`config.mk`:
```
export PLATFORM = asap7
export DESIGN_NAME = if_fetch_unit
export DESIGN_NICKNAME = d
export VERILOG_FILES = /design/src/rtl/if_fetch_unit_pkg.sv /design/src/rtl/if_skid_buf.sv /design/src/rtl/if_fetch_unit.sv
export SDC_FILE = /design/constraint.sdc
export NUM_CORES = 1
export LEC_CHECK = 0
export BUFFER_PORTS_ARGS = -buffer_cell BUFx2_ASAP7_75t_R
export CAP_MARGIN = 20
export CORE_MARGIN = 1.5
export CORE_UTILIZATION = 50
export CORNER = BC
export CTS_BUF_LIST = BUFx16f_ASAP7_75t_R
export CTS_CLUSTER_SIZE = 12
export DETAILED_ROUTE_END_ITERATION = 6
export PLACE_DENSITY = 0.8
export SYNTH_ARGS = -nofsm -noshare
export SYNTH_HDL_FRONTEND = slang
export SYNTH_SLANG_ARGS = --single-unit
```
`constraint.sdc`:
```
# times in ps, capacitances in fF
create_clock -name clk -period 310 [get_ports clk]
set_input_delay 15.5 -clock clk [delete_from_list [all_inputs] [get_ports clk]]
set_output_delay 15.5 -clock clk [all_outputs]
set_load 1 [all_outputs]
```
`src/rtl/if_fetch_unit_pkg.sv`:
```
// rtl/if_fetch_unit_pkg.sv - shared levels, defaults and state encoding for the fetch stage
package if_fetch_unit_pkg;

  localparam logic ENABLE  = 1'b1;
  localparam logic DISABLE = 1'b0;

  localparam int DEF_PC_LENGTH  = 32;
  localparam int DEF_PC_STEP    = 4;
  localparam int DEF_INST_WIDTH = 32;

  typedef enum logic [1:0] {
    ST_BOOT = 2'd0,
    ST_REQ  = 2'd1,
    ST_HOLD = 2'd2
  } fetch_state_e;

endpackage

```
`src/rtl/if_skid_buf.sv`:
```
// rtl/if_skid_buf.sv - two-entry output/holding buffer between memory and decode
module if_skid_buf
  import if_fetch_unit_pkg::*;
#(
  parameter int PC_LENGTH  = DEF_PC_LENGTH,
  parameter int INST_WIDTH = DEF_INST_WIDTH
) (
  input  logic                  clk,
  input  logic                  rst,
  input  logic                  load_i,
  input  logic                  park_i,
  input  logic                  unpark_i,
  input  logic                  drop_i,
  input  logic                  flush_i,
  input  logic [INST_WIDTH-1:0] data_i,
  input  logic [PC_LENGTH-1:0]  pc_i,
  output logic                  valid_o,
  output logic [INST_WIDTH-1:0] inst_o,
  output logic [PC_LENGTH-1:0]  inst_pc_o
);

  logic                  out_valid_q;
  logic [INST_WIDTH-1:0] out_inst_q;
  logic [PC_LENGTH-1:0]  out_pc_q;
  logic                  hold_valid_q;
  logic [INST_WIDTH-1:0] hold_inst_q;
  logic [PC_LENGTH-1:0]  hold_pc_q;

  always_ff @(posedge clk or posedge rst) begin
    if (rst) begin
      out_valid_q  <= DISABLE;
      out_inst_q   <= '0;
      out_pc_q     <= '0;
      hold_valid_q <= DISABLE;
      hold_inst_q  <= '0;
      hold_pc_q    <= '0;
    end else if (flush_i) begin
      // Data words are left stale; only the valid bits matter after a flush.
      out_valid_q  <= DISABLE;
      hold_valid_q <= DISABLE;
    end else begin
      if (load_i) begin
        out_inst_q  <= data_i;
        out_pc_q    <= pc_i;
        out_valid_q <= ENABLE;
      end else if (unpark_i && hold_valid_q) begin
        out_inst_q   <= hold_inst_q;
        out_pc_q     <= hold_pc_q;
        out_valid_q  <= ENABLE;
        hold_valid_q <= DISABLE;
      end else if (drop_i) begin
        out_valid_q <= DISABLE;
      end
      if (park_i) begin
        hold_inst_q  <= data_i;
        hold_pc_q    <= pc_i;
        hold_valid_q <= ENABLE;
      end
    end
  end

  assign valid_o   = out_valid_q;
  assign inst_o    = out_inst_q;
  assign inst_pc_o = out_pc_q;

endmodule

```
`src/rtl/if_fetch_unit.sv`:
```
// rtl/if_fetch_unit.sv - PC register, fetch FSM and memory handshake for the instruction-fetch stage
module if_fetch_unit
  import if_fetch_unit_pkg::*;
#(
  parameter int                 PC_LENGTH  = DEF_PC_LENGTH,
  parameter int                 INST_WIDTH = DEF_INST_WIDTH,
  parameter int                 PC_STEP    = DEF_PC_STEP,
  parameter logic [PC_LENGTH-1:0] RESET_PC = '0
) (
  input  logic                  clk,
  input  logic                  rst,
  input  logic                  stall,
  input  logic                  branchEn,
  input  logic [PC_LENGTH-1:0]  branchAddr,
  output logic                  romCe,
  output logic [PC_LENGTH-1:0]  romAddr,
  input  logic                  romAck,
  input  logic [INST_WIDTH-1:0] romData,
  output logic [PC_LENGTH-1:0]  pc,
  output logic                  instValid,
  output logic [INST_WIDTH-1:0] inst,
  output logic [PC_LENGTH-1:0]  instPc
);

  localparam logic [PC_LENGTH-1:0] STEP       = PC_LENGTH'(PC_STEP);
  localparam logic [PC_LENGTH-1:0] ALIGN_MASK = ~PC_LENGTH'(PC_STEP - 1);

  fetch_state_e          state_q, state_d;
  logic [PC_LENGTH-1:0]  pc_q, pc_d;
  logic                  rom_ce_q, rom_ce_d;
  logic                  load, park, unpark, drop, flush;

  always_comb begin
    state_d = state_q;
    pc_d    = pc_q;
    load    = 1'b0;
    park    = 1'b0;
    unpark  = 1'b0;
    drop    = 1'b0;
    flush   = 1'b0;
    // A redirect overrides everything, including an ack arriving in the same cycle.
    if (branchEn) begin
      pc_d    = branchAddr & ALIGN_MASK;
      flush   = 1'b1;
      state_d = ST_REQ;
    end else begin
      case (state_q)
        ST_BOOT: state_d = ST_REQ;
        ST_REQ: begin
          if (romAck) begin
            pc_d = pc_q + STEP;
            if (!instValid || !stall) begin
              load = 1'b1;
            end else begin
              park    = 1'b1;
              state_d = ST_HOLD;
            end
          end else if (instValid && !stall) begin
            drop = 1'b1;
          end
        end
        ST_HOLD: begin
          if (!stall) begin
            unpark  = 1'b1;
            state_d = ST_REQ;
          end
        end
        default: state_d = ST_BOOT;
      endcase
    end
    rom_ce_d = (state_d == ST_REQ) ? ENABLE : DISABLE;
  end

  always_ff @(posedge clk or posedge rst) begin
    if (rst) begin
      state_q  <= ST_BOOT;
      pc_q     <= RESET_PC;
      rom_ce_q <= DISABLE;
    end else begin
      state_q  <= state_d;
      pc_q     <= pc_d;
      rom_ce_q <= rom_ce_d;
    end
  end

  if_skid_buf #(
    .PC_LENGTH (PC_LENGTH),
    .INST_WIDTH(INST_WIDTH)
  ) u_skid (
    .clk      (clk),
    .rst      (rst),
    .load_i   (load),
    .park_i   (park),
    .unpark_i (unpark),
    .drop_i   (drop),
    .flush_i  (flush),
    .data_i   (romData),
    .pc_i     (pc_q),
    .valid_o  (instValid),
    .inst_o   (inst),
    .inst_pc_o(instPc)
  );

  assign romCe   = rom_ce_q;
  assign romAddr = pc_q;
  assign pc      = pc_q;

endmodule

```
# ---- Word level (Yosys, flattened, before mapping)
# Cells that the tools add are included.
dict set report op_classes {
  n_reduce_logical 15
  n_bitwise 1
  n_addsub 1
  n_mux 37
  eq_ne 4
}
# op n
set ops {}
lappend ops {{2-to-1 mux 32 bit} 7}
lappend ops {{adder 32 x 3 -> 32 bit, second input constant} 1}
lappend ops {{2-to-1 mux 1 bit} 25}
lappend ops {{2-to-1 mux 2 bit} 4}
lappend ops {{AND reduction 2 bit} 4}
lappend ops {{one-hot mux 2 bit (3 select lines)} 1}
lappend ops {{nonzero test 2 bit} 3}
lappend ops {{== test 2 x 1 -> 1 bit, second input constant} 2}
lappend ops {{nonzero test 4 bit} 1}
lappend ops {{inequality test 3 x 1 -> 1 bit, second input constant} 1}
lappend ops {{nonzero test 3 bit} 1}
lappend ops {{== test 2 bit, second input constant} 1}
lappend ops {{logical AND 1 bit} 2}
lappend ops {{logical NOT 1 bit} 2}
lappend ops {{logical NOT 2 bit} 1}
lappend ops {{logical OR 1 bit} 1}
lappend ops {{NOT 1 bit} 1}
dict set report totals {
  inputBits 69
  reg_bits 165
  elab_cells 67
}

# ---- Longest topological paths before layout
# Gate-level depths: netlist of run 1.
dict set report depth {
  word_depth 10
  depth_mapped 8
  depth_no_buf 5
}

# ---- Hierarchy
# From an unflattened synthesis of run 1, not the netlist that was laid out.
dict set report unflattened {
  cells_unflattened 905
  hier_area_um2 126.904
}
# module seq_area_each_um2 cells_per_inst n_inst area_per_inst_um2
set by_module_without_submodules {}
lappend by_module_without_submodules {if_skid_buf 49.280 640 1 93.924}
lappend by_module_without_submodules {if_fetch_unit 12.131 265 1 32.980}

# ---- Worst setup path before layout of run 1
# OpenSTA, ideal clock, no wires.
dict set report synth_path {
  kind {reg-to-reg}
  start {register pc_q[5] (netlist: pc[5])}
  end {register pc_q[20] (netlist: pc[20])}
  path_slack_ps 94.4
  stages_incl_launch_ff 7
  t_arrival_ps 210.4
  path_buffers 1
  path_cell_list {DFFASRHQNx1 -> OR4x1 -> OR3x2 -> BUFx6f -> OR5x1 -> AO32x1 -> AO21x2}
}
dict set report synth_via {
  elab_chain_len 4
}
# element line
set synth_rtl {}
lappend synth_rtl {{start, declared} if_fetch_unit.sv:29} ;# logic [PC_LENGTH-1:0] pc_q, pc_d;
lappend synth_rtl {{start signal, assigned} if_fetch_unit.sv:81} ;# pc_q <= pc_d;
lappend synth_rtl {{adder 32 x 3 -> 32 bit} if_fetch_unit.sv:51} ;# pc_d = pc_q + STEP;
lappend synth_rtl {{2-to-1 mux 32 bit} if_fetch_unit.sv:50} ;# if (romAck) begin
lappend synth_rtl {{2-to-1 mux 32 bit} if_fetch_unit.sv:47} ;# case (state_q)
lappend synth_rtl {{2-to-1 mux 32 bit} if_fetch_unit.sv:42} ;# if (branchEn) begin
# No other way between the ends. The select of a mux whose other input is x is not followed.
# A chain may end at the register's enable or synchronous reset.

==> results of run 1 <==
## worst reg2reg max path: cells and delay by family, from the launching register on
family	cells	stage delay (ps)
buffers and inverters	2	58
AO/OA/AOI/OAI	2	65
AND/OR/NAND/NOR	2	73
flip-flops	1	54
## layout by cell type, fill, tap and decap left out, types with 6 or more instances in the layout
cell type	count
OR4x1	7
INVx1	131
OA211x2	33
OR3x1	12
NOR2x1	7
TIEHIx1	158
AND2x2	31
DFFASRHQNx1	158
XNOR2x1	6
OAI21x1	35
OR4x2	6
BUFx16f	18
XNOR2x2	17
BUFx2	294
TIELOx1	6
OA21x2	63
OR5x1	11
OA22x2	29
OR2x2	33
NAND2x1	67
AO21x1	61
BUFx3	10
## Yosys cell counts, drive strengths merged
cell type and instances:
AO22 1, TIEHI 1, AOI22 1, TIELO 1
NAND2 67, OA22 29, OR2 35, AND2 31
AO32 1, OR4 13, DFFASRHQN 158, OAI21 35
NOR2 7, AND4 2, AND5 4, XNOR2 23
OA211 33, AO31 2, AND3 3, OR3 16
BUF 85, OA21 63, AO21 62, OR5 12
INV 134, NOR3 2
## metrics by stage
stage | area [um^2] | std cells | power [mW] | setup slack (ps) | utilization (%)
6_report | 153.3 | 1351 | 2.626 | 52.11 | 65.86
5_1_grt | 153.3 | 1351 | 2.695 | 44.92 | 65.86
4_1_cts | 152.8 | 1348 | 2.626 | 53.19 | 65.66
3_5_place_dp | 138.1 | 1214 | 1.697 | 58.85 | 59.36
3_3_place_gp | 138.1 | 1214 | 1.685 | 60.64 | 59.36
2_1_floorplan | 125.9 | 983 | 1.536 | 94.40 | -
## routing by layer
metal,wire [um],GRT usage [%],vias up
M1,-,-,3285
M2,948,21.74,4870
M3,1392,19.99,657
M4,360,4.059,108
M5,82,2.307,2
M6,1,0.05397,2
M7,1,0.04963,-
## report_power, final
part | internal (mW) | total (mW) | switching, mW
sequential | 0.924 | 1.05 | 0.126
clock | 0.530 | 0.906 | 0.376
combinational | 0.378 | 0.669 | 0.291
total | 1.83 | 2.63 | 0.793
## cell families (layout without fill, tap and decap cells)
| logic type | count (synthesis) | count (layout) | synth area share, % |
|---|---|---|---|
| compound gates | 227 | 227 | 20.96 |
| buf+inv | 219 | 475 | 10.31 |
| simple gates | 192 | 192 | 15.05 |
| flops | 158 | 158 | 50.43 |
| xor+xnor | 23 | 23 | 3.179 |
| other cells | 2 | 164 | 0.07366 |
## sequential cells by signal, indices dropped and copies added (netlist names)
signal / cells
pc: 30
romCe: 1
state_q: 1
u_skid.hold_inst_q: 32
u_skid.hold_pc_q: 30
u_skid.hold_valid_q: 1
u_skid.inst_o: 32
u_skid.inst_pc_o: 30
u_skid.valid_o: 1
## area by class of cell
type | instances | area share (%)
sequential | 158 | 39.08
clock inverter | 15 | 1.151
tie | 164 | 4.681
timing repair buffer | 309 | 15.15
inverter | 134 | 3.863
tap | 112 | 2.131
clock buffer | 17 | 3.558
multi-input combinational | 442 | 30.39
## worst max path at each step
stage,depth (start not counted),slack [ps],to,from
detailed placement,6,59,u_skid.inst_o[11],romCe
global placement,6,61,u_skid.inst_o[11],romCe
CTS,6,53,u_skid.inst_o[11],romCe
global route,6,45,u_skid.inst_o[11],romCe
floorplan,6,94,pc[20],pc[5]
finish,6,52,u_skid.inst_o[11],romCe
==> results.py, run 1 <==
metrics = {
    "clocking": {
        "clockRootBuffer": "BUFx16f",
        "clk_latency_ps": 48,
        "cts_setup_buffers": 0,
        "cts_tree": "done",
        "htree_levels": 4,
        "clkSinkCount": 158,
        "clk_path_buf_depth": 2,
        "cts_buffers": 17,
        "cts.hold.buffers_added": 102,
        "post_cts_resized": 0,
        "path_clk_slew_ps": 12,
    },
    "worst_setup_path": {
        "end_kind": "register",
        "slowest_delay_ps": 54,
        "r2r_start": "romCe",
        "path_class": "register to register",
        "crit_buf_inv": 2,
        "cp_max_fo": 47,
        "cpLargestDelayFamily": "simple AND/OR/NAND/NOR gates",
        "cpMaxStageDelayCell": "DFFASRHQNx1",
        "rrSetupSlack_ps": 52,
        "r2r-end": "u_skid.inst_o[11]",
        "rr_worst_depth": 6,
        "critical_path.cell_chain": "INVx2 > AND4x1 > NAND2x1 > BUFx6f > OA211x2 > AO21x1",
        "crit_required_ps": 349,
        "cp.arrival_ps": 297,
        "worstSetupStartpointType": "register",
    },
    "min_path": {
        "worstHoldStart": "branchAddr[7]",
        "hp-class": "input port to register",
        "hold_path_end": "pc[7]",
        "min_path_cells": 4,
    },
    "global_route": {
        "grt_use_total_pct": 9.810,
        "grt_pass1_wl_um": 4390,
        "grt.overflow.total": 0,
        "grt_pass1_vias": 8433,
        "grt_max_degree": 73,
    },
    "timing": {
        "max_freq_mhz": 3878,
        "period_needed_ps": 257.9,
        "slew_viol_final": 0,
        "final.setup.tns_ps": 0,
        "skew_ps": 5.256,
        "setup_viol": 0,
        "post-route-period-util_pct": 83.19,
        "worst_pin_slew_ps": 123.3,
        "whs_ps": 2.849,
        "rsz0062_at_grt": "no",
        "slew_headroom_pct": 61.47,
        "hold_viol": 0,
    },
    "synthesis": {
        "yosys.area.top_type": "DFFASRHQNx1",
        "ys_seq_area_share_pct": 50.43,
        "syn_area_per_cell_um2": 0.1447,
        "synth-seq-cells": 158,
        "ys_warn_count": 1,
        "synthCells": 821,
        "yosys-top-cells-area": "DFFASRHQNx1, OA21x2, NAND2x1, INVx1, BUFx2",
        "yosysUniqueCellTypes": 35,
        "yosys.area.top_type_share_pct": 50.43,
        "netlist_area_um2": 118.8,
    },
    "drt": {
        "wire_per_inst_um": 2.063,
        "vias": 8924,
        "drtPass1Iterations": 4,
        "vias_per_cell": 6.605,
        "drt-total-wl_um": 2787,
        "drt-initial-drc-count": 157,
        "drtAntennaViolNets": 0,
        "drc_errors": 0,
    },
    "status": {
        "status": "completed",
    },
    "power_and_ir_drop": {
        "powerDensity_nw_per_um2": 17130,
        "irDropWorstVdd_v": 0.007653,
        "p_leak_nw": 75.16,
    },
    "place": {
        "routabilityCongestion": 0.5456,
        "io_buffers": 190,
        "dp_hpwl_um": 1861,
    },
    "floorplan": {
        "start_util_pct": 51.04,
        "row_count": 56,
        "die_y_um": 18.41,
        "fp.dieArea_um2": 339.0,
        "ioPinCount": 199,
        "core_area_um2": 232.7,
        "die_w_um": 18.41,
    },
    "final_layout": {
        "seqCellArea_um2": 59.89,
        "antennaDiodeCount": 0,
        "area_delta_synth_final_pct": 29.03,
        "multi_input_comb_area_um2": 46.57,
        "nFillCells": 1158,
        "layout-drive-gt1-share_pct": 45.68,
        "fin_nets": 1295,
    },
    "flow_run": {
        "cap_violations": 0,
    },
}
Power figures use the tool's default switching activity.
==> run 2: changes to the inputs <==
Settings changed: ABC_AREA set to 1, CORE_UTILIZATION 50 to 51, PLACE_DENSITY 0.8 to 0.81.
Clock period 310 ps to 223 ps, I/O delays scaled along.
==> results.py, run 2 <==
metrics = {
    "global_route": {
        "grt.overflow.total": 0,
        "grt_pass1_vias": 9652,
        "grt_max_degree": 65,
        "grt_use_total_pct": 10.45,
        "grt_pass1_wl_um": 4987,
    },
    "synthesis": {
        "ys_warn_count": 1,
        "yosys.area.top_type": "DFFASRHQNx1",
        "ys_seq_area_share_pct": 46.22,
        "yosysUniqueCellTypes": 37,
        "yosys-top-cells-area": "DFFASRHQNx1, INVx1, AO21x1, OAI21x1, AOI22x1",
        "netlist_area_um2": 129.6,
        "synth-seq-cells": 158,
        "synth_common_cells": "INVx1, DFFASRHQNx1, AO21x1",
        "synthArstFlopShare_pct": 100.0,
        "synthCells": 948,
        "syn_area_per_cell_um2": 0.1367,
        "yosys.area.top_type_share_pct": 46.22,
        "yosysMostFrequentCell": "INVx1",
        "synth_ff_type": "DFFASRHQNx1",
    },
    "timing": {
        "period_needed_ps": 229.3,
        "rsz0062_at_grt": "yes",
        "worst_slack_ps": -6.345,
        "post-route-period-util_pct": 102.8,
        "slew_viol_final": 0,
        "slew_headroom_pct": 56.93,
        "worst_pin_slew_ps": 137.8,
        "skew_ps": 4.833,
        "setup_viol": 17,
        "hold_viol": 0,
        "max_freq_mhz": 4360,
    },
    "worst_setup_path": {
        "critical_path.cell_chain": "INVx1 > AND3x1 > NAND2x1 > INVx3 > BUFx24 > AOI22x1 > OAI21x1",
        "slowest_delay_ps": 57,
        "crit_buf_inv": 3,
        "worstSetupStartpointType": "register",
        "r2r-end": "u_skid.inst_pc_o[19]",
        "cp.arrival_ps": 260,
        "cp_max_fo": 61,
        "end_kind": "register",
        "rr_worst_depth": 7,
        "cpLargestDelayFamily": "flip-flops",
        "path_class": "register to register",
        "crit_required_ps": 253,
        "r2r_start": "state_q[1]",
        "rrSetupSlack_ps": -6,
        "cpMaxStageDelayCell": "DFFASRHQNx1",
    },
    "clocking": {
        "cts_setup_buffers": 0,
        "htree_levels": 4,
        "path_clk_slew_ps": 11,
        "cts_tree": "done",
        "clkSinkCount": 158,
        "clockRootBuffer": "BUFx16f",
        "clk_latency_ps": 47,
        "clk_path_buf_depth": 2,
        "cts_buffers": 17,
        "post_cts_resized": 0,
    },
    "place": {
        "pre_cts_slack_ps": 13.62,
        "io_buffers": 190,
        "routabilityCongestion": 0.5562,
        "dp_hpwl_um": 2131,
        "dpl_cell_area_um2": 150.2,
    },
    "drt": {
        "vias_per_cell": 6.647,
        "drtPass1Iterations": 4,
        "drc_errors": 0,
        "drt-initial-drc-count": 258,
        "wl_m4_um": 390,
        "vias": 10120,
        "drtAntennaViolNets": 0,
        "wl_m2_um": 1064,
        "wl_m3_um": 1526,
        "drt-total-wl_um": 3078,
        "wire_per_inst_um": 2.022,
    },
    "final_layout": {
        "layout_commonest_cell": "BUFx2",
        "fin_nets": 1462,
        "final_area_um2": 166.8,
        "layout-drive-gt1-share_pct": 32.43,
        "area_delta_synth_final_pct": 28.71,
        "post-route-util_pct": 67.08,
        "mostFrequentLayoutCells": "BUFx2, INVx1, DFFASRHQNx1, TIEHIx1, AO21x1",
        "antennaDiodeCount": 0,
    },
    "floorplan": {
        "die_y_um": 18.94,
        "die_w_um": 18.94,
        "core_area_um2": 248.6,
        "fp.dieArea_um2": 358.7,
        "ioPinCount": 199,
        "start_util_pct": 52.12,
        "row_count": 58,
    },
    "power_and_ir_drop": {
        "powerDensity_nw_per_um2": 21810,
        "netSwitchingFraction_pct": 33.42,
        "p_switching_mw": 1.215,
        "p_leak_nw": 79.92,
        "clkPwrFrac_pct": 34.6,
        "irDropWorstVdd_v": 0.01089,
        "p_seq_share_pct": 38.3,
        "p_int_mw": 2.422,
        "comb_power_share_pct": 27.1,
    },
    "min_path": {
        "hold_path_end": "u_skid.hold_inst_q[4]",
        "hp-class": "input port to register",
        "worstHoldStart": "romData[4]",
        "min_path_cells": 4,
    },
    "status": {
        "status": "finished, violations left",
        "failed_checks": "setup timing",
    },
    "flow_run": {
        "cap_violations": 0,
    },
}
==> run 2: changes by cell type after synthesis, sizes merged, moves of 34 or more <==
cell / previous run / this run
OR2: 35 / 1
AND3: 3 / 66
NOR2: 7 / 54
AOI21: 0 / 37
AOI22: 1 / 40
INV: 134 / 205
OA21: 63 / 7
==> run 2: worst max path at each step <==
| stage | from | end | slack [ps] | cells past startpoint |
|---|---|---|---|---|
| floorplan | state_q[1] | u_skid.inst_pc_o[10] | 30 | 7 |
| global placement | state_q[1] | u_skid.inst_o[12] | 15 | 8 |
| detailed placement | state_q[1] | u_skid.inst_o[11] | 14 | 8 |
| CTS | state_q[1] | u_skid.inst_o[4] | 7 | 8 |
| global route | state_q[1] | u_skid.inst_pc_o[26] | -0.9 | 7 |
| finish | state_q[1] | u_skid.inst_pc_o[19] | -6 | 7 |
==> run 2: timing repair <==
action                                  CTS  global route
endpoints found under the setup margin    0             3
endpoints found under the hold margin   135             0
hold buffers                            129             0
==> run 2: power groups by stage <==
stage / Sequential (mW) / Clock (mW) / Combinational [mW]
global route: 1.41 / 1.30 / 1.04
floorplan: 1.39 / 0 / 0.701
finish: 1.39 / 1.26 / 0.986
detailed placement: 1.41 / 0 / 0.926
CTS: 1.39 / 1.26 / 0.984
global placement: 1.41 / 0 / 0.917
==> run 2: worst register-to-register path: stages, from the launching register on <==
cell         delay, ps
DFFASRHQNx1         57
INVx1               21
AND3x1              25
NAND2x1             14
INVx3               12
BUFx24              23
AOI22x1             52
OAI21x1              9
==> run 2: cell type report <==
type	instances	area, um^2
clock inverter	15	1.750
clock buffer	17	5.453
inverter	205	9.156
fill	1253	81.85
multi-input combinational	496	52.85
sequential	158	59.89
tie	164	7.173
tap	116	3.383
timing repair buffer	351	27.10
==> run 2: per-stage QoR <==
stage | std cells | power, mW | hold slack (ps) | setup TNS, ps
after floorplan | 1110 | 2.094 | 12.02 | 0
after global placement | 1361 | 2.323 | 25.90 | 0
after detailed placement | 1361 | 2.336 | 26.34 | 0
after CTS | 1522 | 3.641 | 0.04241 | 0
after global routing | 1522 | 3.743 | 0.2354 | -1.612
final | 1522 | 3.637 | 0.9867 | -44.20
==> run 2: logic make-up after synthesis <==
family,share of synthesized area [%]
and+or+nand+nor,15.24
buffers and inverters,12.92
xor gates and xnor gates,1.238
other,0.06751
DFF,46.22
AOI/OAI and AO/OA,24.32
==> run 2: per-layer routing <==
layer  share of wire, %  GRT usage, %  up-vias
M1                    -             -     3726
M2                   35         24.34     5467
M3                   50         21.37      802
M4                   13         2.999      121
M5                  3.1         2.381        0
M6                    0             0        0
M7                    0             0        -
==> run 3: changes to the inputs <==
Settings changed: CORE_UTILIZATION 51 to 52, SYNTH_HIERARCHICAL set to 1, SYNTH_MINIMUM_KEEP_SIZE set to 0.
==> results.py, run 3 <==
metrics = {
    "synthesis": {
        "syn_area_per_cell_um2": 0.1415,
        "ys_seq_area_share_pct": 44.29,
        "synth_ff_type": "DFFASRHQNx1",
        "yosys-top-cells-area": "DFFASRHQNx1, OAI21x1, NAND2x1, OA21x2, INVx1",
        "ys_warn_count": 33,
        "yosysUniqueCellTypes": 36,
        "synthCells": 980,
        "synth-seq-cells": 162,
        "yosys.area.top_type_share_pct": 44.29,
        "synthArstFlopShare_pct": 100.0,
        "yosys.area.top_type": "DFFASRHQNx1",
        "netlist_area_um2": 138.7,
        "yosysMostFrequentCell": "NAND2x1",
        "synth_common_cells": "NAND2x1, DFFASRHQNx1, OAI21x1",
    },
    "clocking": {
        "path_clk_slew_ps": 10,
        "clk_latency_ps": 48,
        "clkSinkCount": 162,
        "clk_path_buf_depth": 2,
        "cts_tree": "done",
        "clockRootBuffer": "BUFx16f",
        "cts_buffers": 17,
        "htree_levels": 4,
    },
    "drt": {
        "drtAntennaViolNets": 0,
        "drc_errors": 0,
        "vias": 10090,
        "drt-total-wl_um": 3005,
        "vias_per_cell": 6.490,
        "drtPass1Iterations": 4,
        "wire_per_inst_um": 1.932,
        "drt-initial-drc-count": 209,
    },
    "final_layout": {
        "layout_commonest_cell": "BUFx2",
        "nFillCells": 1372,
        "mostFrequentLayoutCells": "BUFx2, NAND2x1, DFFASRHQNx1, TIEHIx1, OAI21x1",
        "layout-drive-gt1-share_pct": 39.02,
        "fin_nets": 1492,
        "antennaDiodeCount": 0,
        "area_delta_synth_final_pct": 26.27,
    },
    "floorplan": {
        "die_y_um": 19.33,
        "row_count": 60,
        "ioPinCount": 199,
        "core_area_um2": 264.2,
        "start_util_pct": 52.48,
        "die_w_um": 19.33,
        "fp.dieArea_um2": 373.6,
    },
    "timing": {
        "final.setup.tns_ps": 0,
        "period_needed_ps": 222.4,
        "skew_ps": 5.132,
        "setup_viol": 0,
        "post-route-period-util_pct": 99.72,
        "max_freq_mhz": 4497,
        "slew_viol_final": 0,
        "slew_headroom_pct": 44.37,
        "worst_pin_slew_ps": 178.0,
        "hold_viol": 0,
        "rsz0062_at_grt": "yes",
    },
    "global_route": {
        "grt_max_degree": 77,
        "grt_pass1_vias": 9474,
        "grt_pass1_wl_um": 4750,
        "grt.overflow.total": 0,
        "grt_use_total_pct": 9.762,
    },
    "place": {
        "routabilityCongestion": 0.5479,
        "io_buffers": 192,
        "dp_hpwl_um": 2114,
    },
    "status": {
        "status": "completed",
    },
    "min_path": {
        "hp-class": "input port to asynchronous set/reset pin",
    },
    "worst_setup_path": {
        "crit_required_ps": 255,
        "cp_max_fo": 33,
        "path_class": "register to register",
        "slowest_delay_ps": 50,
        "end_kind": "register",
        "cp.arrival_ps": 254,
        "cpMaxStageDelayCell": "DFFASRHQNx1",
        "critical_path.cell_chain": "INVx2 > NOR2x1 > AND3x1 > INVx2 > NOR2x1 > NAND2x2 > BUFx12f > NAND2x1 > OA21x2",
        "worstSetupStartpointType": "register",
    },
    "power_and_ir_drop": {
        "irDropWorstVdd_v": 0.01120,
        "p_leak_nw": 86.89,
        "powerDensity_nw_per_um2": 22100,
        "p_total_mw": 3.869,
    },
    "flow_run": {
        "cap_violations": 0,
    },
}
## run 3: cell types whose count changed in the layout (fill, tap and decap cells not counted), sizes merged, moves of 59 or more
cell,change
NAND2,+131
OA21,+126
OAI21,+97
INV,-89
AO21,-62
AND3,-59
## run 3: layer usage
| layer | vias to the layer above | routed length, um | GRT usage (%) |
|---|---|---|---|
| M2 | 5497 | 1073 | 22.42 |
| M1 | 3833 | - | - |
| M4 | 122 | 303 | 2.499 |
| M3 | 640 | 1527 | 20.47 |
| M5 | 0 | 100 | 2.238 |
| M7 | - | 0 | 0 |
| M6 | 0 | 0 | 0 |
## run 3: area by class of cell
| class | instances | area [um^2] | area share (%) |
|---|---|---|---|
| clock buffer | 17 | 5.453 | 3.115 |
| clock inverter | 14 | 1.706 | 0.9743 |
| inverter | 117 | 5.336 | 3.048 |
| multi-input combinational | 603 | 63.06 | 36.02 |
| sequential | 162 | 61.41 | 35.08 |
| tap | 120 | 3.499 | 1.999 |
| tie | 170 | 7.436 | 4.247 |
| timing repair buffer | 352 | 27.18 | 15.52 |
## run 3: worst paths after layout
path	from	to	slack [ps]	cells past startpoint
min reg2reg	u_skid/hold_valid_q	u_skid/hold_valid_q	43	1
min	rst	state_q[0]	2	4
max in group asynchronous	rst	u_skid/hold_pc_q[17]	149	5
max reg2reg	state_q[1]	u_skid/hold_pc_q[13]	0.6	9
max	state_q[1]	u_skid/hold_pc_q[13]	0.6	9
min in group clk	romData[9]	u_skid/inst_o[9]	3	5
## run 3: cell families after synthesis
kind of cell	count (synthesis)	share of synthesized area [%]
AOI/OAI and AO/OA	335	26.78
and+or+nand+nor	259	17.56
buffers and inverters	212	10.22
DFF	162	44.29
xor gates and xnor gates	9	1.052
other	3	0.09464
## run 3: power by group
group	switching (mW)	internal [mW]
Combinational	0.611	0.584
Sequential	0.137	1.28
Clock	0.521	0.735
Total	1.27	2.60
## run 3: through the flow
stage / instances / area (um^2) / util [%] / setup WS, ps / hold WS [ps]
2_1_floorplan: 1147 / 146.0 / - / 14.80 / 11.63
3_3_place_gp: 1388 / 157.8 / 59.75 / 14.07 / 22.59
3_5_place_dp: 1388 / 157.8 / 59.75 / 8.912 / 22.66
4_1_cts: 1554 / 174.8 / 66.18 / 7.081 / 0.2788
5_1_grt: 1555 / 175.1 / 66.27 / -4.001 / 1.573
6_report: 1555 / 175.1 / 66.27 / 0.6175 / 2.494
## run 3: worst max-delay path, delay by kind of cell (launching register included)
kind                   cells  cell delay (ps)
AO/OA/AOI/OAI              1               17
flip-flops                 1               50
buffers and inverters      3               39
AND/OR/NAND/NOR            5               80
## run 3: what timing repair did
item / CTS / global route
setup endpoints to repair: 0 / 51
setup buffers: 0 / 1
hold buffers: 135 / 0
gates resized for setup: 0 / 3
hold endpoints to repair: 144 / 0
